## config.mk

```make
export PLATFORM = ihp-sg13g2
export DESIGN_NAME = gomoku_win_scanner
export DESIGN_NICKNAME = d
export VERILOG_FILES = /design/src/rtl/gomoku_pkg.sv /design/src/rtl/gomoku_step.sv /design/src/rtl/gomoku_win_scanner.sv
export SDC_FILE = /design/constraint.sdc
export NUM_CORES = 1
export LEC_CHECK = 0
export ABC_CLOCK_PERIOD_IN_PS = 7000
export BUFFER_PORTS_ARGS = -buffer_cell sg13g2_buf_2
export CORE_ASPECT_RATIO = 0.75
export CORE_UTILIZATION = 40
export DETAILED_ROUTE_END_ITERATION = 8
export PLACE_DENSITY = 0.57
export SETUP_SLACK_MARGIN = 0.2
export SLEW_MARGIN = 20
export SYNTH_ARGS = -nofsm -noshare
export SYNTH_HDL_FRONTEND = slang
export SYNTH_HIERARCHICAL = 1
export SYNTH_SLANG_ARGS = --single-unit
export TNS_END_PERCENT = 30
```

## constraint.sdc

```tcl
create_clock -name clk -period 7 [get_ports clk]
set_input_delay 1.4 -clock clk [delete_from_list [all_inputs] [get_ports clk]]
set_output_delay 1.4 -clock clk [all_outputs]
set_load 0.005 [all_outputs]
```

## src/rtl/gomoku_pkg.sv

```systemverilog
// gomoku_pkg
// Shared definitions for the Gomoku win scanner:
//   - state_e    : scanner FSM states
//   - dir_e      : direction encoding reported on the dir output
//   - DIR_DR/DC  : per-direction (row, col) step, indexed by dir_e
//   - DEFAULT_BOARD_N / DEFAULT_WIN_LEN : standard 15x15 board, five in a row
package gomoku_pkg;

   localparam int DEFAULT_BOARD_N = 15;
   localparam int DEFAULT_WIN_LEN = 5;

   typedef enum logic [1:0] {
      IDLE     = 2'd0,
      WALK_POS = 2'd1,
      WALK_NEG = 2'd2,
      DONE     = 2'd3
   } state_e;

   typedef enum logic [1:0] {
      DIR_H = 2'd0,
      DIR_V = 2'd1,
      DIR_D = 2'd2,
      DIR_A = 2'd3
   } dir_e;

   // Positive step of each direction; the negative walk simply negates it.
   localparam logic signed [1:0] DIR_DR [4] = '{2'sd0, 2'sd1, 2'sd1,  2'sd1};
   localparam logic signed [1:0] DIR_DC [4] = '{2'sd1, 2'sd0, 2'sd1, -2'sd1};

endpackage

```

## src/rtl/gomoku_step.sv

```systemverilog
// gomoku_step
// Combinational address generator: origin +/- k*(dr,dc) for direction d.
// Ports:
//   origin_row, origin_col : walk origin
//   d                      : direction (dir_e encoding)
//   k                      : step distance from origin
//   neg                    : 1 walks against the direction
//   tgt_row, tgt_col       : target coordinate (low bits, valid when in_bounds)
//   in_bounds              : target lies on the board
//   bit_idx                : flat board index row*BOARD_N+col of the target
module gomoku_step
   import gomoku_pkg::*;
#(
   parameter int BOARD_N = DEFAULT_BOARD_N
)(
   input  logic [$clog2(BOARD_N)-1:0]         origin_row,
   input  logic [$clog2(BOARD_N)-1:0]         origin_col,
   input  logic [1:0]                         d,
   input  logic [$clog2(BOARD_N)-1:0]         k,
   input  logic                               neg,
   output logic [$clog2(BOARD_N)-1:0]         tgt_row,
   output logic [$clog2(BOARD_N)-1:0]         tgt_col,
   output logic                               in_bounds,
   output logic [$clog2(BOARD_N*BOARD_N)-1:0] bit_idx
);

   localparam int COORD_W = $clog2(BOARD_N);
   localparam int IDX_W   = $clog2(BOARD_N*BOARD_N);
   // Two extra bits: one for the sign, one so origin+k never overflows.
   localparam int SW      = COORD_W + 2;
   localparam logic signed [SW-1:0] LIMIT = SW'(BOARD_N);

   logic signed [1:0]    dr;
   logic signed [1:0]    dc;
   logic signed [SW-1:0] k_s;
   logic signed [SW-1:0] off_r;
   logic signed [SW-1:0] off_c;
   logic signed [SW-1:0] r_s;
   logic signed [SW-1:0] c_s;

   // Target computed in signed arithmetic so a step off the left/top edge
   // goes negative instead of wrapping into the neighbouring row.
   always_comb begin
      dr    = DIR_DR[d];
      dc    = DIR_DC[d];
      k_s   = signed'({2'b00, k});
      off_r = '0;
      off_c = '0;
      if (dr == 2'sd1) begin
         off_r = k_s;
      end else if (dr == -2'sd1) begin
         off_r = -k_s;
      end
      if (dc == 2'sd1) begin
         off_c = k_s;
      end else if (dc == -2'sd1) begin
         off_c = -k_s;
      end
      if (neg) begin
         off_r = -off_r;
         off_c = -off_c;
      end
      r_s       = signed'({2'b00, origin_row}) + off_r;
      c_s       = signed'({2'b00, origin_col}) + off_c;
      in_bounds = !r_s[SW-1] && (r_s < LIMIT) && !c_s[SW-1] && (c_s < LIMIT);
      tgt_row   = r_s[COORD_W-1:0];
      tgt_col   = c_s[COORD_W-1:0];
      bit_idx   = IDX_W'(tgt_row) * IDX_W'(BOARD_N) + IDX_W'(tgt_col);
   end

endmodule

```

## src/rtl/gomoku_win_scanner.sv

```systemverilog
// gomoku_win_scanner
// Checks whether the stone just placed at (row,col) completes a run of at
// least WIN_LEN stones in any of the four line directions. One cell is
// examined per clock, walking outward from the origin in both senses.
// Ports:
//   clk, rst   : clock, asynchronous active-high reset
//   start      : scan request, taken only when idle
//   row, col   : coordinate of the last placed stone
//   board      : one player's stones, bit row*BOARD_N+col
//   busy       : scanner not idle
//   done       : one-cycle pulse when win/dir/err are valid
//   win, dir   : run found and its direction (0 H, 1 V, 2 diag, 3 anti-diag)
//   err        : requested coordinate was off the board
module gomoku_win_scanner
   import gomoku_pkg::*;
#(
   parameter int BOARD_N = DEFAULT_BOARD_N,
   parameter int WIN_LEN = DEFAULT_WIN_LEN
)(
   input  logic                         clk,
   input  logic                         rst,
   input  logic                         start,
   input  logic [$clog2(BOARD_N)-1:0]   row,
   input  logic [$clog2(BOARD_N)-1:0]   col,
   input  logic [BOARD_N*BOARD_N-1:0]   board,
   output logic                         busy,
   output logic                         done,
   output logic                         win,
   output logic [1:0]                   dir,
   output logic                         err
);

   localparam int COORD_W = $clog2(BOARD_N);
   localparam int CW      = $clog2(WIN_LEN + 1);
   localparam int IDX_W   = $clog2(BOARD_N*BOARD_N);
   localparam int CELLS   = BOARD_N * BOARD_N;

   state_e               state_q, state_n;
   logic [COORD_W-1:0]   row_q, row_n;
   logic [COORD_W-1:0]   col_q, col_n;
   logic [CELLS-1:0]     snap_q, snap_n;
   dir_e                 d_q, d_n;
   logic [CW-1:0]        count_q, count_n;
   logic [COORD_W-1:0]   k_q, k_n;
   logic                 win_q, win_n;
   logic [1:0]           dir_q, dir_n;
   logic                 err_q, err_n;

   logic [COORD_W-1:0]   step_row;
   logic [COORD_W-1:0]   step_col;
   logic [1:0]           step_d;
   logic [COORD_W-1:0]   step_k;
   logic                 step_neg;
   logic                 in_bounds;
   logic [IDX_W-1:0]     bit_idx;
   logic                 cell_bit;
   logic                 cell_set;
   // The walk only needs the flat index; coordinates are left for debug.
   logic [COORD_W-1:0]   unused_tgt_row;
   logic [COORD_W-1:0]   unused_tgt_col;

   // While idle the stepper is fed the live inputs with k=0, so its bounds
   // flag doubles as the coordinate range check and its index addresses
   // the origin stone on the live board.
   always_comb begin
      step_row = row_q;
      step_col = col_q;
      step_d   = d_q;
      step_k   = k_q;
      step_neg = (state_q == WALK_NEG);
      cell_bit = snap_q[bit_idx];
      if (state_q == IDLE) begin
         step_row = row;
         step_col = col;
         step_d   = DIR_H;
         step_k   = '0;
         cell_bit = board[bit_idx];
      end
      cell_set = in_bounds && cell_bit;
   end

   gomoku_step #(
      .BOARD_N (BOARD_N)
   ) u_step (
      .origin_row (step_row),
      .origin_col (step_col),
      .d          (step_d),
      .k          (step_k),
      .neg        (step_neg),
      .tgt_row    (unused_tgt_row),
      .tgt_col    (unused_tgt_col),
      .in_bounds  (in_bounds),
      .bit_idx    (bit_idx)
   );

   // State and datapath registers; reset aborts any scan without a done.
   always_ff @(posedge clk or posedge rst) begin
      if (rst) begin
         state_q <= IDLE;
         row_q   <= '0;
         col_q   <= '0;
         snap_q  <= '0;
         d_q     <= DIR_H;
         count_q <= '0;
         k_q     <= '0;
         win_q   <= 1'b0;
         dir_q   <= 2'd0;
         err_q   <= 1'b0;
      end else begin
         state_q <= state_n;
         row_q   <= row_n;
         col_q   <= col_n;
         snap_q  <= snap_n;
         d_q     <= d_n;
         count_q <= count_n;
         k_q     <= k_n;
         win_q   <= win_n;
         dir_q   <= dir_n;
         err_q   <= err_n;
      end
   end

   // Next-state logic. Each walk cycle looks at one cell: a stone extends
   // the run and pushes one step further, anything else turns the walk
   // around (positive -> negative) or moves to the next direction.
   always_comb begin
      state_n = state_q;
      row_n   = row_q;
      col_n   = col_q;
      snap_n  = snap_q;
      d_n     = d_q;
      count_n = count_q;
      k_n     = k_q;
      win_n   = win_q;
      dir_n   = dir_q;
      err_n   = err_q;
      unique case (state_q)
         IDLE: begin
            if (start) begin
               row_n   = row;
               col_n   = col;
               snap_n  = board;
               win_n   = 1'b0;
               dir_n   = 2'd0;
               err_n   = 1'b0;
               d_n     = DIR_H;
               count_n = CW'(1);
               k_n     = COORD_W'(1);
               if (!in_bounds) begin
                  err_n   = 1'b1;
                  state_n = DONE;
               end else if (!cell_bit) begin
                  state_n = DONE;
               end else begin
                  state_n = WALK_POS;
               end
            end
         end
         WALK_POS, WALK_NEG: begin
            if (cell_set) begin
               count_n = count_q + 1'b1;
               k_n     = k_q + 1'b1;
               // This stone completes the run; longer runs stop here too.
               if (count_q == CW'(WIN_LEN - 1)) begin
                  win_n   = 1'b1;
                  dir_n   = d_q;
                  state_n = DONE;
               end
            end else if (state_q == WALK_POS) begin
               k_n     = COORD_W'(1);
               state_n = WALK_NEG;
            end else if (d_q == DIR_A) begin
               state_n = DONE;
            end else begin
               d_n     = dir_e'(d_q + 2'd1);
               count_n = CW'(1);
               k_n     = COORD_W'(1);
               state_n = WALK_POS;
            end
         end
         DONE: begin
            state_n = IDLE;
         end
         default: begin
            state_n = IDLE;
         end
      endcase
   end

   // Outputs are straight decodes of registered state.
   always_comb begin
      busy = (state_q != IDLE);
      done = (state_q == DONE);
      win  = win_q;
      dir  = dir_q;
      err  = err_q;
   end

endmodule

```

==> run summary, run 1 <==
CTS root buf -> buf_16
First DRT Iteration DRCs -> 497
skew final -> 0.00953 ns
Worst Path Required -> 7.14 ns
HPWL Detailed -> 49200 µm
Initial Utilization -> 0.408
max-slew violation count -> 0
Worst Hold Class -> reg2reg
Max FO, Critical Path -> 8
Die Y -> 258 µm
clock-pin slew on the worst setup and hold paths -> 0.02 ns
most frequent cells in the layout -> mux2_1, dfrbpq_1, buf_2
GRT Total Usage -> 0.0909
# DRC -> 0
share of cells above drive strength 1 -> 0.201
Cell Area, Synth -> 26600 µm²
number of buffers created by CTS -> 40
diodes inserted -> 0
die area -> 86000 µm²
Hold Vio Cnt, Final -> 0
TritonRoute pass-1 iters -> 4
Final Cycle Share -> 0.775
cts repair resizes -> 0
post-synthesis net count -> 1373
fin nets -> 1713
average vias per placed instance -> 6.91
Finish-stage setup viols -> 0
Rel. slew slack -> 0.826
Routed Wire Length -> 60500 µm
# Taps -> 0
largest net degree at the start of global routing -> 9
status -> finished, final reports clean
drt wl/cell -> 41.0 µm
IO Pins -> 242
Syn Inst Count -> 1137
grt ovf -> 0
core area -> 65200 µm²
Worst-Skew Late Latency -> 0.26 ns
setup_tns -> 0 ns
Worst-Margin Slew -> 0.436 ns
endpoint class of the critical path -> flip-flop
WP data arrival -> 5.56 ns
die width -> 333 µm
CTS Buffer Depth -> 3
unrepaired setup endpoints after global routing -> no
# placed instances -> 1435
clock sink count -> 248
CTS tree -> done
Area growth, synth to finish -> 14.9%
critical path class -> in2reg
num rows -> 58
vias -> 10200
Final Util -> 0.469
IO buf count -> 241
commonest non-fill, non-tap cell in the layout -> mux2_1
initial antenna violation count -> 0
fmax -> 184 MHz
# Post-CTS Setup Buffers -> 0
H-Tree Depth -> 3
Synth warnings -> 4
vias in the first global route -> 11800
cts hold-fix bufs -> 0
first-pass GRT wire length -> 89300 µm
max-fanout violation count -> 0
final instance count without filler cells -> 1476
hold slack -> 0.302 ns
fin crit period -> 5.43 ns
antenna-violating nets left -> 0
Avg Inst Size Synth -> 23.4 µm²
crit start category -> primary input
maxcap violations -> 0
gpl congestion -> 0.558
==> sequential cells by signal (all words and copies together) (netlist names) <==
register	count
snap_q	225
col_q	4
k_q	4
row_q	4
count_q	3
d_q	2
dir	2
state_q	2
err	1
win	1
==> metal layers <==
| metal | wire length [µm] | vias up | track usage |
|---|---|---|---|
| Metal1 | - | 5246 | - |
| Metal2 | 28900 | 4824 | 0.198 |
| Metal3 | 30900 | 134 | 0.168 |
| Metal4 | 670 | 2 | 0 |
| Metal5 | 49 | - | 0 |
==> final timing paths <==
kind / from / endpoint / cells after the start / slack, ns
max: row[0] / dir[0] / 22 / 1.57
max reg2reg: state_q[0] / dir[0] / 24 / 1.83
max in group asynchronous: rst / snap_q[6] / 8 / 4.04
min in group asynchronous: rst / snap_q[63] / 2 / 1.49
min reg2reg: win / win / 2 / 0.30
min: win / win / 2 / 0.30
==> area by class of cell <==
cell class	instances	area, µm²
Sequential cell	248	12100
Inverter	24	131
Clock buffer	41	1860
Fill cell	3636	34700
Timing Repair Buffer	383	3220
Multi-Input combinational cell	780	13200
==> critical path: stages <==
cell and delay (ns):
buf_2 0.06, mux2_1 0.21, inv_1 0.12, a221oi_1 0.19, nor2_1 0.10, nor2_2 0.08
xor2_1 0.31, inv_1 0.21, xnor2_1 0.15, xnor2_1 0.31, buf_2 0.25, buf_1 0.25
buf_1 0.29, mux4_1 0.31, mux2_1 0.16, a221oi_1 0.22, a21oi_1 0.13, nor4_2 0.31
nor3_2 0.15, buf_1 0.15, nand3b_1 0.12, nand3_1 0.06
==> stage by stage <==
stage	worst slack, ns	cell area (µm²)
after floorplan	1.20	26600
after global placement	1.49	28700
after detailed placement	1.35	28700
after CTS	1.65	30600
after global routing	1.21	30600
final	1.57	30600
Power of run 1 is left out: the tool's default activity adds up to more than one toggle a clock period on the data nets, which glitch-free logic cannot reach.
==> run 2: changes to the inputs <==
- ABC_AREA: not set -> 1
- ABC_CLOCK_PERIOD_IN_PS: 7000 -> 5500
- PLACE_DENSITY: 0.57 -> 0.56
- clock period: 7 -> 5.5 ns (I/O delays scaled with it)
==> run summary, run 2 <==
maxcap violations -> 0 (unchanged)
skew final -> 0.00699 ns (was 0.00953 ns)
Worst-Skew Late Latency -> 0.27 ns (was 0.26 ns)
Hold Vio Cnt, Final -> 0 (unchanged)
CTS root buf -> buf_16 (unchanged)
die area -> 98600 µm² (was 86000 µm²)
Worst Hold Class -> reg2reg (unchanged)
clock-pin slew on the worst setup and hold paths -> 0.02 ns (about the same)
H-Tree Depth -> 3 (unchanged)
post-synthesis net count -> 2405 (was 1373)
IO Pins -> 242 (unchanged)
CP max stage delay -> 0.31 ns (about the same)
core area -> 76500 µm² (was 65200 µm²)
antenna-violating nets left -> 0 (unchanged)
max-slew violation count -> 0 (unchanged)
drt wl/cell -> 29.7 µm (was 41.0 µm)
number of buffers created by CTS -> 40 (unchanged)
commonest non-fill, non-tap cell in the layout -> nand2_1 (was mux2_1)
Cell Area, Synth -> 31100 µm² (was 26600 µm²)
crit path buf inv count -> 9 (was 7)
CP dominant cell by count -> nand2_1 (was buf_1)
Largest Register -> snap_q (unchanged)
Routed Wire Length -> 75800 µm (was 60500 µm)
# DRC -> 0 (unchanged)
Hold Path Origin -> snap_q[53] (was win)
IO buf count -> 241 (unchanged)
Final Util -> 0.437 (was 0.469)
share of cells above drive strength 1 -> 0.165 (was 0.201)
CTS Buffer Depth -> 3 (unchanged)
critical path class -> reg2reg (was in2reg)
delay-heaviest family, CP -> simple AND/OR/NAND/NOR gates (was buffers and inverters)
CTS tree -> done (unchanged)
initial antenna violation count -> 0 (unchanged)
Synth top area share -> 0.391
Seq/Total Area, Yosys -> 0.391
Worst Path Required -> 5.64 ns (was 7.14 ns)
WP data arrival -> 4.91 ns (was 5.56 ns)
Rel. slew slack -> 0.806 (was 0.826)
RR Endpoint -> d_q[1] (was dir[0])
endpoint class of the critical path -> flip-flop (unchanged)
grt ovf -> 0 (unchanged)
FF-to-FF Start -> state_q[0] (unchanged)
average vias per placed instance -> 5.95 (was 6.91)
First DRT Iteration DRCs -> 744 (was 497)
vias in the first global route -> 16000 (was 11800)
Avg Inst Size Synth -> 14.3 µm² (was 23.4 µm²)
Primary FF master, synth -> dfrbpq_1
status -> finished, final reports clean (unchanged)
Final Cycle Share -> 0.868
top area cells in the synthesized netlist -> dfrbpq_1, nand2_1, nand3_1
GRT Total Usage -> 0.0988 (was 0.0909)
cts hold-fix bufs -> 0 (unchanged)
unrepaired setup endpoints after global routing -> no (unchanged)
Max FO, Critical Path -> 8 (unchanged)
largest net degree at the start of global routing -> 9 (unchanged)
setup_tns -> 0 ns (unchanged)
Unique masters post-synth -> 35
post-synth top area cell -> dfrbpq_1
fmax -> 209 MHz
#FFs+latches synth -> 248
Initial Utilization -> 0.406 (was 0.408)
clock sink count -> 248 (unchanged)
fin nets -> 2785 (was 1713)
max-fanout violation count -> 0 (unchanged)
Die Y -> 276 µm (was 258 µm)
HPWL Detailed -> 62200 µm (was 49200 µm)
# Taps -> 0 (unchanged)
Worst-Margin Slew -> 0.487 ns (was 0.436 ns)
FF-to-FF setup slack -> 0.73 ns (was 1.83 ns)
reg2reg path depth -> 40 (was 24)
first-pass GRT wire length -> 113000 µm (was 89300 µm)
Crit-path slowest cell -> nor2_1 (was xor2_1)
fin crit period -> 4.77 ns
count leader, synth -> nand2_1
Synth warnings -> 4 (unchanged)
Area growth, synth to finish -> 7.69% (was 14.9%)
hold path depth -> 2 (unchanged)
Post-synth top cells -> nand2_1, dfrbpq_1, nand3_1
Hold EP -> snap_q[53] (was win)
crit start category -> flip-flop (was primary input)
max reg flops -> 225 (unchanged)
Finish-stage setup viols -> 0 (unchanged)
most frequent cells in the layout -> nand2_1, dfrbpq_1, buf_2 (was mux2_1, dfrbpq_1, buf_2)
Syn Inst Count -> 2169 (was 1137)
die width -> 357 µm (was 333 µm)
fillcell total -> 4869 (was 3636)
gpl congestion -> 0.530 (was 0.558)
diodes inserted -> 0 (unchanged)
TritonRoute pass-1 iters -> 5 (was 4)
vias -> 15200 (was 10200)
num rows -> 63 (was 58)
==> run 2: changes by cell type in the layout (fill, tap and decap cells not counted), moves of 135 or more <==
cell	change
a21oi_1	+135
inv_1	+194
mux2_1	-230
nand2_1	+442
nand3_1	+220
o21ai_1	+136
==> run 2: per-stage QoR <==
| stage | hold WS, ns | std cells | setup WS [ns] | area, µm² |
|---|---|---|---|---|
| after floorplan | 0.274 | 2169 | 1.77 | 31100 |
| after global placement | 0.291 | 2502 | 0.428 | 31500 |
| after detailed placement | 0.291 | 2502 | 0.303 | 31500 |
| after CTS | 0.300 | 2543 | 0.469 | 33400 |
| after global routing | 0.315 | 2548 | 0.193 | 33400 |
| final | 0.296 | 2548 | 0.726 | 33400 |
==> run 2: what timing repair did <==
item / in CTS / in global routing
setup buffers: 0 / 5
gates resized for setup: 0 / 0
hold endpoints to repair: 0 / 0
setup endpoints to repair: 0 / 14
==> run 2: area by class of cell <==
| class | count | area [µm²] | share of cell area |
|---|---|---|---|
| multi-input cells | 1544 | 14100 | 0.421 |
| inverters | 236 | 1390 | 0.0416 |
| flip-flops and latches | 248 | 12100 | 0.363 |
| repair buffers | 479 | 3970 | 0.119 |
| clock buffers | 41 | 1860 | 0.0556 |
==> run 2: cell families (layout without fill, tap and decap cells) <==
group                     after synthesis  after routing  synth area share
buffers and inverters                 377            756             0.156
DFF                                   248            248             0.391
muxes                                  79             79            0.0462
and+or+nand+nor                      1074           1074             0.284
xor gates and xnor gates               27             27            0.0126
AOI/OAI and AO/OA                     364            364             0.110
==> run 2: how the worst max path moves through the flow <==
| stage | startpoint | to | slack (ns) | depth (start not counted) |
|---|---|---|---|---|
| 3_5_place_dp | row[1] | d_q[0] | 0.30 | 33 |
| 3_3_place_gp | row[1] | d_q[0] | 0.43 | 36 |
| 6_report | state_q[0] | d_q[1] | 0.73 | 40 |
| 2_1_floorplan | row[1] | d_q[0] | 1.77 | 34 |
| 5_1_grt | state_q[0] | dir[1] | 0.19 | 39 |
| 4_1_cts | state_q[0] | d_q[1] | 0.47 | 36 |
==> run 2: metal layers <==
layer,part of all wire,routed length [µm],vias to the layer above,global-route usage
Metal1,-,-,7903,-
Metal2,0.48,36300,6991,0.217
Metal3,0.50,37900,251,0.180
Metal4,0.018,1400,9,0.000300
Metal5,0.0024,179,-,0.000522
==> run 2: worst min-delay path: cells and delay by family, from the launching register on <==
family / cells / cell delay (ns)
buffers and inverters: 1 / 0.04
flip-flops: 1 / 0.16
AO/OA/AOI/OAI: 1 / 0.06
Power of run 2 is left out for the same reason.
